File: src/rtl/clk_reset_seq.sv
// clk_reset_seq: sequenced SoC reset generator driven by PLL lock and a board button.
// Peripherals leave reset after lock has been stable for LOCK_CYCLES, the CPU
// follows CPU_DELAY cycles later. Lock loss or a debounced button press re-arms
// the whole sequence. Lock losses seen after peripheral release are counted.
module clk_reset_seq #(
    parameter int unsigned LOCK_CYCLES = 1024,
    parameter int unsigned CPU_DELAY   = 64,
    parameter int unsigned BTN_CYCLES  = 65536,
    parameter int unsigned CNT_W       = 20
) (
    input  logic       clk,
    input  logic       rst,
    input  logic       pll_locked,
    input  logic       btn,
    output logic       periph_rst,
    output logic       cpu_rst,
    output logic       ready,
    output logic       locked_s,
    output logic [7:0] loss_count
);

    localparam logic [CNT_W-1:0] LOCK_LAST = CNT_W'(LOCK_CYCLES - 1);
    localparam logic [CNT_W-1:0] CPU_LAST  = CNT_W'(CPU_DELAY - 1);
    localparam logic [CNT_W-1:0] BTN_LAST  = CNT_W'(BTN_CYCLES - 1);

    typedef enum logic [1:0] {
        S_HOLD       = 2'd0,
        S_STABLE     = 2'd1,
        S_REL_PERIPH = 2'd2,
        S_RUN        = 2'd3
    } state_t;

    logic             r_lock_meta;
    logic             r_lock_sync;
    logic             r_btn_meta;
    logic             r_btn_sync;
    logic [CNT_W-1:0] r_btn_cnt;
    logic [CNT_W-1:0] r_cnt;
    state_t           r_state;
    logic             r_periph_rst;
    logic             r_cpu_rst;
    logic             r_ready;
    logic [7:0]       r_loss_count;

    logic             w_btn_req;
    logic             w_abort;
    logic             w_count_loss;

    // Button request is live only while the synchronized button is still high,
    // so it drops in the same cycle the button is seen released.
    assign w_btn_req    = r_btn_sync && (r_btn_cnt == BTN_LAST);
    assign w_abort      = (r_state != S_HOLD) && (!r_lock_sync || w_btn_req);
    assign w_count_loss = w_abort && !r_lock_sync &&
                          ((r_state == S_REL_PERIPH) || (r_state == S_RUN));

    // Two-flop synchronizers for the asynchronous lock flag and button.
    always_ff @(posedge clk) begin
        if (rst) begin
            r_lock_meta <= 1'b0;
            r_lock_sync <= 1'b0;
            r_btn_meta  <= 1'b0;
            r_btn_sync  <= 1'b0;
        end else begin
            r_lock_meta <= pll_locked;
            r_lock_sync <= r_lock_meta;
            r_btn_meta  <= btn;
            r_btn_sync  <= r_btn_meta;
        end
    end

    // Debounce counter: runs while the button is held, saturates at the press threshold.
    always_ff @(posedge clk) begin
        if (rst || !r_btn_sync) begin
            r_btn_cnt <= '0;
        end else if (r_btn_cnt != BTN_LAST) begin
            r_btn_cnt <= r_btn_cnt + CNT_W'(1);
        end
    end

    // Reset sequencing FSM; abort wins over a count completing in the same cycle.
    always_ff @(posedge clk) begin
        if (rst) begin
            r_state      <= S_HOLD;
            r_cnt        <= '0;
            r_periph_rst <= 1'b1;
            r_cpu_rst    <= 1'b1;
            r_ready      <= 1'b0;
        end else if (w_abort) begin
            r_state      <= S_HOLD;
            r_cnt        <= '0;
            r_periph_rst <= 1'b1;
            r_cpu_rst    <= 1'b1;
            r_ready      <= 1'b0;
        end else begin
            case (r_state)
                S_HOLD: begin
                    r_cnt        <= '0;
                    r_periph_rst <= 1'b1;
                    r_cpu_rst    <= 1'b1;
                    r_ready      <= 1'b0;
                    if (r_lock_sync && !w_btn_req) begin
                        r_state <= S_STABLE;
                    end
                end
                S_STABLE: begin
                    if (r_cnt == LOCK_LAST) begin
                        r_state      <= S_REL_PERIPH;
                        r_cnt        <= '0;
                        r_periph_rst <= 1'b0;
                    end else begin
                        r_cnt <= r_cnt + CNT_W'(1);
                    end
                end
                S_REL_PERIPH: begin
                    if (r_cnt == CPU_LAST) begin
                        r_state   <= S_RUN;
                        r_cnt     <= '0;
                        r_cpu_rst <= 1'b0;
                        r_ready   <= 1'b1;
                    end else begin
                        r_cnt <= r_cnt + CNT_W'(1);
                    end
                end
                S_RUN: begin
                    r_periph_rst <= 1'b0;
                    r_cpu_rst    <= 1'b0;
                    r_ready      <= 1'b1;
                end
                default: begin
                    r_state <= S_HOLD;
                end
            endcase
        end
    end

    // Saturating count of lock losses that hit a released system.
    always_ff @(posedge clk) begin
        if (rst) begin
            r_loss_count <= 8'd0;
        end else if (w_count_loss && (r_loss_count != 8'hFF)) begin
            r_loss_count <= r_loss_count + 8'd1;
        end
    end

    assign periph_rst = r_periph_rst;
    assign cpu_rst    = r_cpu_rst;
    assign ready      = r_ready;
    assign locked_s   = r_lock_sync;
    assign loss_count = r_loss_count;

endmodule

File: config.mk
export PLATFORM = asap7
export DESIGN_NAME = clk_reset_seq
export DESIGN_NICKNAME = d
export VERILOG_FILES = /design/src/rtl/clk_reset_seq.sv
export SDC_FILE = /design/constraint.sdc
export NUM_CORES = 1
export LEC_CHECK = 0
export ABC_AREA = 1
export BUFFER_PORTS_ARGS = -buffer_cell BUFx3_ASAP7_75t_R
export CAP_MARGIN = 0
export CORE_UTILIZATION = 56
export CORNER = TC
export DETAILED_ROUTE_END_ITERATION = 16
export PLACE_DENSITY = 0.77
export SLEW_MARGIN = 5
export SYNTH_ARGS = -nofsm -noshare
export SYNTH_HDL_FRONTEND = slang
export SYNTH_SLANG_ARGS = --single-unit
File: constraint.sdc
# times in ps, capacitances in fF
create_clock -name clk -period 300 [get_ports clk]
set_clock_uncertainty 20 [all_clocks]
set_input_delay 60 -clock clk [delete_from_list [all_inputs] [get_ports clk]]
set_output_delay 60 -clock clk [all_outputs]
set_load 1 [all_outputs]
== After elaboration in Yosys (flattened, before gate mapping) ==
Cells that the tools add are included.

* Flip-flop bits (word level): 57
* Input bits: 4
* Output and inout port bits: 12
* Logic and storage cells: 59

* Add/subtract/negate cells: 3
* Equality and inequality tests: 11
* Mux-type cells: 13
* Reductions and logical operators: 21

{| class="wikitable"
|+ Operators with widths
! operator !! count
|-
| 20-bit case mux with 3 select lines || 1
|-
| 20-bit by 1-bit adder with 20-bit output, second input constant || 2
|-
| 20-bit two-way mux || 2
|-
| 20-bit by 10-bit equality test with 1-bit output, second input constant || 1
|-
| 20-bit by 16-bit equality test with 1-bit output, second input constant || 1
|-
| 20-bit by 6-bit equality test with 1-bit output, second input constant || 1
|-
| 20-bit by 16-bit inequality test with 1-bit output, second input constant || 1
|-
| 1-bit case mux with 3 select lines || 3
|-
| 3-bit nonzero test || 3
|-
| 8-bit by 1-bit adder with 8-bit output, second input constant || 1
|-
| 8-bit inequality test, second input constant || 1
|-
| 1-bit logical AND || 6
|-
| 2-bit two-way mux || 3
|-
| 2-bit case mux with 3 select lines || 1
|-
| 2-bit equality test, second input constant || 2
|-
| 2-bit inequality test, second input constant || 2
|-
| 2-bit AND reduction || 2
|-
| 4-bit AND reduction || 1
|-
| 1-bit zero test || 3
|-
| 1-bit logical OR || 3
|-
| 1-bit two-way mux || 3
|-
| 2-bit by 1-bit equality test with 1-bit output, second input constant || 1
|-
| 2-bit zero test || 1
|-
| 2-bit by 1-bit inequality test with 1-bit output, second input constant || 1
|-
| other kinds (2) || 2
|}

== Depth between registers and ports, before layout ==
Gate-level depths: netlist of run 1.

* Depth in word-level cells: 7
* Gate-level depth with buffers: 10
* Gate-level depth less buffers: 8

== Worst setup path before layout of run 1 ==
OpenSTA, ideal clock, no wires.

* Path type: flip-flop to flip-flop
* Start: register r_btn_cnt[2]
* End: register r_cnt[16]
* Library setup time: 20.6 ps
* Arrival time: 281.5 ps
* Required time: 259.4 ps
* Path slack: -22.1 ps
* Cell stages (with the launch flop): 10
* Cell sequence: DFFHQNx1 NOR2x2 NAND2x2 NOR2x2 NAND3x2 OAI21x1 AOI21x1 INVx5 BUFx12f AOI21x1

* Longest elaborated chain between the ends: 5

{| class="wikitable"
|+ RTL lines
! what !! line !! text
|-
| start, declared || 37 || <nowiki>logic [CNT_W-1:0] r_btn_cnt;</nowiki>
|-
| start signal, assigned || 76 || <nowiki>r_btn_cnt <= r_btn_cnt + CNT_W'(1);</nowiki>
|-
| 20-bit by 16-bit equality test with 1-bit output || 51 || <nowiki>assign w_btn_req = r_btn_sync && (r_btn_cnt == BTN_LAST);</nowiki>
|-
| 1-bit logical AND || 51 ||
|-
| 1-bit logical OR || 52 || <nowiki>assign w_abort = (r_state != S_HOLD) && (!r_lock_sync || w_btn_req);</nowiki>
|-
| 1-bit logical AND || 52 ||
|-
| 2-bit OR reduction (no line) || n/a ||
|-
| end signal, assigned || 111 || <nowiki>r_cnt <= r_cnt + CNT_W'(1);</nowiki>
|-
| end signal, assigned || 121 || <nowiki>r_cnt <= r_cnt + CNT_W'(1);</nowiki>
|-
| end, declared || 38 || <nowiki>logic [CNT_W-1:0] r_cnt;</nowiki>
|}

Every way passes these cells.
A chain may end at the register's enable or synchronous reset.

== Final worst setup path of run 1 ==
* Start: register r_cnt[7]
* End: register r_cnt[19]

* Longest elaborated chain between the ends: 3

{| class="wikitable"
|+ RTL lines
! what !! line !! text
|-
| 20-bit by 1-bit adder with 20-bit output (tied with other cells) || 111, 121 ||
|-
| 20-bit two-way mux, on equally long branches || 115, 106 ||
|-
| 20-bit case mux with 3 select lines * || 95 || <nowiki>case (r_state)</nowiki>
|}

Every way passes the cells marked *; elsewhere a longest branch is shown, timed or not.

==> flow_metrics.env, run 1 <==
export IMPL_status="completed"
export IMPL_drive_gt1_share_pct=33.81
export IMPL_yosysMostFrequentCell="NOR2x1"
export IMPL_fin_crit_ps=289.2
export IMPL_worstMarginPinSlew_ps=75.58
export IMPL_dp_cells=463
export IMPL_grt_pass1_wl_um=1232
export IMPL_p_switching_uw=181.0
export IMPL_crit_top_cell="NAND2x2"
export IMPL_place_gp_congestion=0.5454
export IMPL_rows=33
export IMPL_irDropWorstVdd_uv=4067
export IMPL_drc_errors=0
export IMPL_via_per_inst=6.099
export IMPL_p_clk_share_pct=40.0
export IMPL_relSlewSlack_pct=76.38
export IMPL_p_per_area_nw_per_um2=10750
export IMPL_critical_path_class="reg2reg"
export IMPL_synth_avg_cell_area_um2=0.1298
export IMPL_worstSetupStartpointType="flop"
export IMPL_insertion_delay_ps=65
export IMPL_async_flop_share_pct=0
export IMPL_synth_area_um2=47.78
export IMPL_synthCells=368
export IMPL_gr_usage_all_layers_pct=7.559
export IMPL_power_uw=592.7
export IMPL_drt_initial_drc_count=66
export IMPL_num_vias=2964
export IMPL_max_stage_delay_ps=69
export IMPL_fp_dieArea_um2=126.2
export IMPL_crit_required_ps=329
export IMPL_synthTopCellsByArea="DFFHQNx1, NOR2x1, XOR2x2, NAND2x1, AOI21x1"
export IMPL_synth_area_leader_cell="DFFHQNx1"
export IMPL_cts_tree="done"
export IMPL_yosys_register_bits=57
export IMPL_ios=16
export IMPL_cp_slowest_cell="DFFHQNx1"
export IMPL_htree_levels=3
export IMPL_cts_made_buffers=9
export IMPL_clockBufferDepth=2
export IMPL_yosys_top_cells_count="NOR2x1, DFFHQNx1, INVx1"
export IMPL_layout_nets=419
export IMPL_path_max_fanout=7
export IMPL_hp_class="in2reg"
export IMPL_hold_violations=0
export IMPL_rsz0062_at_grt="no"
export IMPL_core_um2=81.79
export IMPL_drt_first_pass_iters=3
export IMPL_synth_cell_types=31
export IMPL_max_freq_mhz=3457
export IMPL_end_kind="flop"
export IMPL_path_clk_slew_ps=38
export IMPL_synthToLayoutAreaGrowth_pct=15.41
export IMPL_cap_violations=0
export IMPL_yosysWarnings=1
export IMPL_grt_pass1_vias=2998
export IMPL_grt_overflow_total=0
export IMPL_grt_max_degree=19
export IMPL_power_frac_comb_pct=19.1
export IMPL_portBuffers=15
export IMPL_drtAntennaViolNets=0
export IMPL_yosysSeqAreaShare_pct=34.79
export IMPL_die_width_um=11.24
export IMPL_crit_chain="NOR2x1 > NAND2x1 > NOR2x2 > NAND2x2 > OAI21x1 > NAND2x2 > BUFx3 > NAND3x1 > AOI21x1"
export IMPL_ys_flop_type="DFFHQNx1"
export IMPL_yosysTopAreaCellShare_pct=34.79
export IMPL_antennaDiodeCount=0
export IMPL_finalSetupViolCount=0
export IMPL_slew_violations=0
export IMPL_stdcell_count=486
export IMPL_seq_power_share_pct=40.9
export IMPL_wl_per_cell_um=1.473
export IMPL_syn_num_nets=372
export IMPL_fin_crit_sh_pct=96.42
export IMPL_internal_power_uw=411.7
export IMPL_p_sw_share_pct=30.53
export IMPL_wirelength_um=716
export IMPL_cts_root_buf="BUFx2"
export IMPL_fp_dieH_um=11.24
export IMPL_hpwl_um=533.7
export IMPL_cts_sinks=57
export IMPL_start_util_pct=58.41
export IMPL_cp_data_arrival_time_ps=318
export IMPL_leakage_nw=52.49
## state kept, by name, indices dropped and copies added (netlist names)
name	cells
periph_rst	1
r_btn_meta	1
loss_count	8
locked_s	1
ready	1
r_btn_sync	1
r_btn_cnt	20
r_cnt	20
cpu_rst	1
r_state	2
r_lock_meta	1
## logic make-up after synthesis
logic type	after synthesis	share of synthesized area, %
compound gates	68	16.26
xor+xnor	29	9.735
buf+inv	59	6.836
flops	57	34.79
simple gates	155	32.38
## cells in the final DEF, fill, tap and decap left out, types with 4 or more instances in the layout
cell type / netlist / final
XNOR2x2: 6 / 6
BUFx3: 1 / 42
BUFx2: 6 / 12
OAI21x1: 12 / 12
NAND3x1: 11 / 11
NOR3x1: 4 / 4
OA21x2: 17 / 17
INVx1: 47 / 47
NAND2x1: 33 / 32
AND3x1: 13 / 13
AO21x1: 8 / 8
AND2x2: 17 / 17
AOI22x1: 11 / 11
XOR2x2: 23 / 23
NOR2x2: 6 / 6
NOR2x1: 58 / 58
AOI21x1: 19 / 19
DFFHQNx1: 57 / 56
NAND2x2: 3 / 4
## area by class of cell
class | count | area, um2
well taps | 66 | 1.925
repair buffers | 46 | 4.039
multi-input cells | 252 | 27.95
fillers | 392 | 26.65
clock inverters | 4 | 0.4082
flip-flops and latches | 57 | 16.64
clock buffers | 12 | 1.968
inverters | 49 | 2.216
## worst paths after layout
kind,startpoint,end,slack (ps),depth (start not counted)
setup / recovery,r_cnt[7],r_cnt[19],11,9
hold / removal,rst,loss_count[1],6,3
setup reg to reg,r_cnt[7],r_cnt[19],11,9
hold reg to reg,r_lock_meta,locked_s,21,1
## power groups by stage
stage                     clock [mW]  sequential, mW  combinational (mW)
after global placement             0           0.252               0.111
after global routing           0.247           0.243               0.118
final                          0.237           0.242               0.114
after floorplan                    0           0.250               0.102
after detailed placement           0           0.253               0.112
after CTS                      0.238           0.242               0.113
## stage by stage
step           hold slack [ps]  instance area, um2  setup slack (ps)  setup TNS (ps)  util [%]
2_1_floorplan            28.82               47.84            -21.50          -210.1         -
3_3_place_gp             29.36               52.18             15.06               0     63.80
3_5_place_dp             29.95               52.18             9.270               0     63.80
4_1_cts                  3.592               54.78             6.621               0     66.97
5_1_grt                  1.438               55.14            0.5896               0     67.42
6_report                 5.719               55.14             10.75               0     67.42
## worst max-delay path: cells and delay by family, from the launching register on
family | cells | cell delay, ps
compound gates | 2 | 33
buf+inv | 1 | 31
flops | 1 | 69
simple gates | 6 | 118
## metal layers
layer	routed length, um	track usage, %	vias to the layer above
M6	0	0	0
M4	48	2.098	20
M1	-	-	1264
M2	303	17.01	1569
M3	347	15.09	111
M7	0	0	-
M5	17	2.681	0
## what timing repair did
| action | CTS | global route |
|---|---|---|
| gates resized for setup | 0 | 1 |
| endpoints found under the setup margin | 0 | 17 |
| hold buffers | 3 | 0 |
| endpoints found under the hold margin | 5 | 0 |
| setup buffers | 0 | 4 |
Power figures use the tool's default switching activity.
==> inputs of run 2 (changes only) <==
Settings changed: CORE_UTILIZATION 56 to 60, PLACE_DENSITY 0.77 to 0.78.
Clock period 300 ps to 375 ps, I/O delays scaled along.
==> run 2 against run 1 <==
  * Global-route usage is 0.43 points lower
  * Non-clock buffer count fell by 24
  * Final area shrank 4.3%
  * Core utilization increased by 1.5 points
  * Maximum frequency shrank 14%
  * Sequential share of layout area rose by 1.3 points
  * Cell count fell by 5.3%
  * Critical endpoint is now r_cnt[17]
  * Sequential power decreased by 20%
  * Largest cell class unchanged
==> flow_metrics.env, run 2 (synthesized netlist as in run 1, its figures left out) <==
export IMPL_start_util_pct=62.44
export IMPL_layout_commonest_cell="NOR2x1"
export IMPL_hold_violations=0
export IMPL_relSlewSlack_pct=59.49
export IMPL_finalSetupViolCount=0
export IMPL_grt_pass1_wl_um=1140
export IMPL_place_gp_congestion=0.5303
export IMPL_grt_pass1_vias=2740
export IMPL_rsz0062_at_grt="no"
export IMPL_tns_ps=0
export IMPL_via_per_inst=6.109
export IMPL_fin_crit_ps=337.3
export IMPL_synthToLayoutAreaGrowth_pct=10.44
export IMPL_hold_path_end="r_btn_meta"
export IMPL_ios=16
export IMPL_path_max_fanout=18
export IMPL_worstMarginPinSlew_ps=129.6
export IMPL_cap_violations=0
export IMPL_grt_overflow_total=0
export IMPL_leakage_nw=47.62
export IMPL_timing_reg2reg_setup_slack_ps=38
export IMPL_end_kind="flop"
export IMPL_rows=32
export IMPL_hpwl_um=478.1
export IMPL_hp_class="in2reg"
export IMPL_drt_first_pass_iters=2
export IMPL_drt_initial_drc_count=50
export IMPL_hold_depth=2
export IMPL_htree_levels=3
export IMPL_fp_dieArea_um2=119.3
export IMPL_slew_violations=0
export IMPL_mostFrequentLayoutCells="NOR2x1, DFFHQNx1, INVx1"
export IMPL_hp_start="btn"
export IMPL_antennaDiodeCount=0
export IMPL_layout_nets=395
export IMPL_portBuffers=15
export IMPL_status="completed"
export IMPL_die_width_um=10.92
export IMPL_fin_crit_sh_pct=89.96
export IMPL_clockBufferDepth=2
export IMPL_worstSetupStartpointType="flop"
export IMPL_insertion_delay_ps=63
export IMPL_irDropWorstVdd_uv=3103
export IMPL_r2r_end="r_cnt[17]"
export IMPL_p_per_area_nw_per_um2=8658
export IMPL_cp_data_arrival_time_ps=364
export IMPL_wirelength_m2_um=288
export IMPL_r2r_cells=8
export IMPL_fp_dieH_um=10.92
export IMPL_crit_required_ps=402
export IMPL_drtAntennaViolNets=0
export IMPL_cts_made_buffers=9
export IMPL_fin_hold_ws_ps=5.598
export IMPL_r2r_start="r_btn_cnt[2]"
export IMPL_wl_m4_um=35
export IMPL_num_vias=2810
export IMPL_wl_per_cell_um=1.400
export IMPL_grt_max_degree=19
export IMPL_max_freq_mhz=2964
export IMPL_postCtsSetupBuffers=0
export IMPL_cts_sinks=57
export IMPL_cts_root_buf="BUFx2"
export IMPL_critical_path_class="reg2reg"
export IMPL_fill_cells=404
export IMPL_drc_errors=0
export IMPL_post_cts_resized=0
export IMPL_gr_usage_all_layers_pct=7.130
export IMPL_cts_tree="done"
export IMPL_drive_gt1_share_pct=29.29
export IMPL_wirelength_um=644
export IMPL_core_um2=76.52
export IMPL_wl_m3_um=309
export IMPL_path_clk_slew_ps=32
run 2: cell count changes in the layout (fill, tap and decap cells not counted):
cell | before | now
BUFx10 | 0 | 2
BUFx2 | 12 | 11
BUFx24 | 3 | 2
BUFx3 | 42 | 20
BUFx4f | 0 | 1
DFFHQNx1 | 56 | 57
DFFHQNx2 | 1 | 0
INVx5 | 2 | 1
INVx6 | 2 | 0
NAND2x1 | 32 | 33
NAND2x2 | 4 | 3
run 2: routing by layer:
| layer | vias to the layer above | GRT usage (%) | share of wire, % |
|---|---|---|---|
| M6 | 0 | 0 | 0 |
| M2 | 1520 | 16.07 | 45 |
| M3 | 57 | 13.75 | 48 |
| M7 | - | 0 | 0 |
| M5 | 0 | 2.036 | 1.7 |
| M4 | 18 | 3.057 | 5.4 |
| M1 | 1215 | - | - |
run 2: stage by stage:
stage / instance area [um2] / power, mW / util, % / setup slack [ps] / instances
2_1_floorplan: 47.78 / 0.2816 / - / 52.92 / 368
3_3_place_gp: 50.49 / 0.2881 / 65.99 / 47.17 / 443
3_5_place_dp: 50.49 / 0.2889 / 65.99 / 42.77 / 443
4_1_cts: 52.69 / 0.4590 / 68.86 / 37.40 / 459
5_1_grt: 52.77 / 0.4680 / 68.96 / 23.34 / 460
6_report: 52.77 / 0.4568 / 68.96 / 37.66 / 460
run 2: worst max path at each step:
stage	start	to	slack, ps	cells past startpoint
floorplan	r_btn_cnt[2]	r_cnt[16]	53	9
CTS	r_btn_cnt[2]	r_cnt[18]	37	8
finish	r_btn_cnt[2]	r_cnt[17]	38	8
global placement	r_btn_cnt[2]	r_cnt[16]	47	8
global route	r_btn_cnt[2]	r_cnt[19]	23	8
detailed placement	r_btn_cnt[2]	r_cnt[18]	43	8
run 2: worst max-delay path, cell delays in order (launching register included):
cell      delay [ps]
DFFHQNx1          77
NOR2x2            22
NAND2x2           21
NOR2x2            29
NAND3x2           29
OAI21x1           19
AOI21x1           40
INVx5             38
AOI21x1           20
run 2: cell type report:
cell class,count,area [um2],area share [%]
Multi-Input combinational cell,252,27.89,52.86
Timing Repair Buffer,22,1.968,3.730
Inverter,49,2.216,4.200
Sequential cell,57,16.62,31.50
Clock inverter,1,0.07290,0.1382
Tap cell,64,1.866,3.537
Clock buffer,15,2.129,4.034
run 2: report_power, final:
group | total, mW | switching [mW] | leakage (nW) | internal [mW]
registers | 0.193 | 0.00613 | 12.5 | 0.187
clock network | 0.176 | 0.0688 | 2.94 | 0.107
logic | 0.0875 | 0.0576 | 32.2 | 0.0299
run 2: repair_timing:
item | in CTS | in global routing
hold buffers | 0 | 1
endpoints found under the hold margin | 0 | 1
endpoints found under the setup margin | 0 | 0
==> inputs of run 3 (changes only) <==
Settings changed: CORE_UTILIZATION 60 to 45, PLACE_DENSITY 0.78 to 0.62.
==> run 3 against run 2 <==
  * Hold slack better by 4.0 ps
  * Flip-flop and latch count stayed put
  * Via count is 0.53% higher
  * Routed wire length is 4.0% higher
  * Final area is 0.11% lower
  * Register-to-register slack worse by 2 ps
  * Sequential power hardly changed
  * First-iteration DRC count is 72% higher
  * Clock-buffer cell count is 2 lower
  * Global-route usage is 1.1 points lower
  * Cell count is 2.4% higher
==> flow_metrics.env, run 3 (synthesized netlist as in run 1, its figures left out) <==
export IMPL_status="completed"
export IMPL_cts_tree="done"
export IMPL_synthToLayoutAreaGrowth_pct=10.31
export IMPL_gr_usage_all_layers_pct=6.031
export IMPL_layout_commonest_cell="NOR2x1"
export IMPL_die_width_um=12.30
export IMPL_drive_gt1_share_pct=29.47
export IMPL_start_util_pct=46.62
export IMPL_cts_root_buf="BUFx2"
export IMPL_num_vias=2825
export IMPL_rsz0062_at_grt="no"
export IMPL_post_cts_resized=0
export IMPL_portBuffers=15
export IMPL_grt_max_degree=21
export IMPL_p_per_area_nw_per_um2=7983
export IMPL_fin_crit_ps=339.3
export IMPL_cts_made_buffers=9
export IMPL_irDropWorstVdd_uv=2004
export IMPL_drt_initial_drc_count=86
export IMPL_grt_pass1_vias=2782
export IMPL_hold_violations=0
export IMPL_fp_dieArea_um2=151.4
export IMPL_cp_slowest_cell="DFFHQNx1"
export IMPL_wirelength_um=670
export IMPL_crit_buf_inv=1
export IMPL_path_max_fanout=18
export IMPL_hpwl_um=490.4
export IMPL_cts_sinks=57
export IMPL_finalSetupViolCount=0
export IMPL_wl_per_cell_um=1.423
export IMPL_postCtsSetupBuffers=0
export IMPL_cp_data_arrival_time_ps=366
export IMPL_critical_path_class="reg2reg"
export IMPL_tns_ps=0
export IMPL_leakage_nw=47.06
export IMPL_htree_levels=3
export IMPL_fin_crit_sh_pct=90.48
export IMPL_layout_nets=396
export IMPL_insertion_delay_ps=62
export IMPL_dp_cells=453
export IMPL_fp_dieH_um=12.30
export IMPL_hp_class="in2reg"
export IMPL_path_delay_family="simple AND/OR/NAND/NOR gates"
export IMPL_mostFrequentLayoutCells="NOR2x1, DFFHQNx1, INVx1"
export IMPL_clockBufferDepth=2
export IMPL_drtAntennaViolNets=0
export IMPL_via_per_inst=5.998
export IMPL_rows=37
export IMPL_core_um2=102.5
export IMPL_grt_pass1_wl_um=1184
export IMPL_postCtsHoldBufs=0
export IMPL_crit_required_ps=402
export IMPL_drc_errors=0
export IMPL_max_stage_delay_ps=78
export IMPL_placed_area_um2=50.90
export IMPL_place_gp_congestion=0.5223
export IMPL_worstMarginPinSlew_ps=115.5
export IMPL_fin_area_um2=52.71
export IMPL_ios=16
export IMPL_path_clk_slew_ps=32
export IMPL_slew_violations=0
export IMPL_stdcell_count=471
export IMPL_end_kind="flop"
export IMPL_relSlewSlack_pct=63.91
export IMPL_grt_overflow_total=0
export IMPL_drt_first_pass_iters=2
export IMPL_worstSetupStartpointType="flop"
export IMPL_cap_violations=0
export IMPL_max_freq_mhz=2947
export IMPL_crit_chain="NOR2x2 > NAND2x2 > NOR2x2 > NAND3x2 > OAI21x1 > AOI21x1 > INVx5 > AOI21x1"
export IMPL_antennaDiodeCount=0
run 3: cell type report:
type / instances / area [um2]
clock buffer: 13 / 1.443
clock inverter: 3 / 0.2187
fill: 551 / 49.79
inverter: 49 / 2.216
multi-input combinational: 252 / 27.89
sequential: 57 / 16.62
tap: 74 / 2.158
timing repair buffer: 23 / 2.158
run 3: metrics by stage:
step / hold slack, ps / util (%) / power [mW] / setup slack [ps]
2_1_floorplan: 28.82 / - / 0.2816 / 52.92
3_3_place_gp: 28.96 / 49.66 / 0.2913 / 45.27
3_5_place_dp: 29.78 / 49.66 / 0.2914 / 41.18
4_1_cts: 3.684 / 51.28 / 0.4245 / 36.10
5_1_grt: 3.682 / 51.42 / 0.4353 / 18.36
6_report: 9.550 / 51.42 / 0.4207 / 35.69
run 3: layer usage:
layer  global-route usage (%)  wire (um)  vias to the layer above
M4                      1.941         33                       16
M6                          0          0                        0
M7                          0          0                        -
M5                      2.584         19                        0
M3                      10.92        307                       73
M1                          -          -                     1217
M2                      14.24        310                     1519
run 3: path summary, 6_finish.rpt:
check | start | to | slack (ps) | cells after the start
worst max-delay path | r_btn_cnt[2] | r_cnt[16] | 36 | 8
worst min-delay path | rst | loss_count[1] | 10 | 2
worst max register to register | r_btn_cnt[2] | r_cnt[16] | 36 | 8
worst min register to register | r_btn_meta | r_btn_sync | 29 | 1
run 3: power breakdown:
group | switching [mW] | total, mW | internal (mW)
Clock | 0.0700 | 0.138 | 0.0679
Sequential | 0.00616 | 0.193 | 0.187
Combinational | 0.0576 | 0.0896 | 0.0319
Total | 0.134 | 0.421 | 0.287
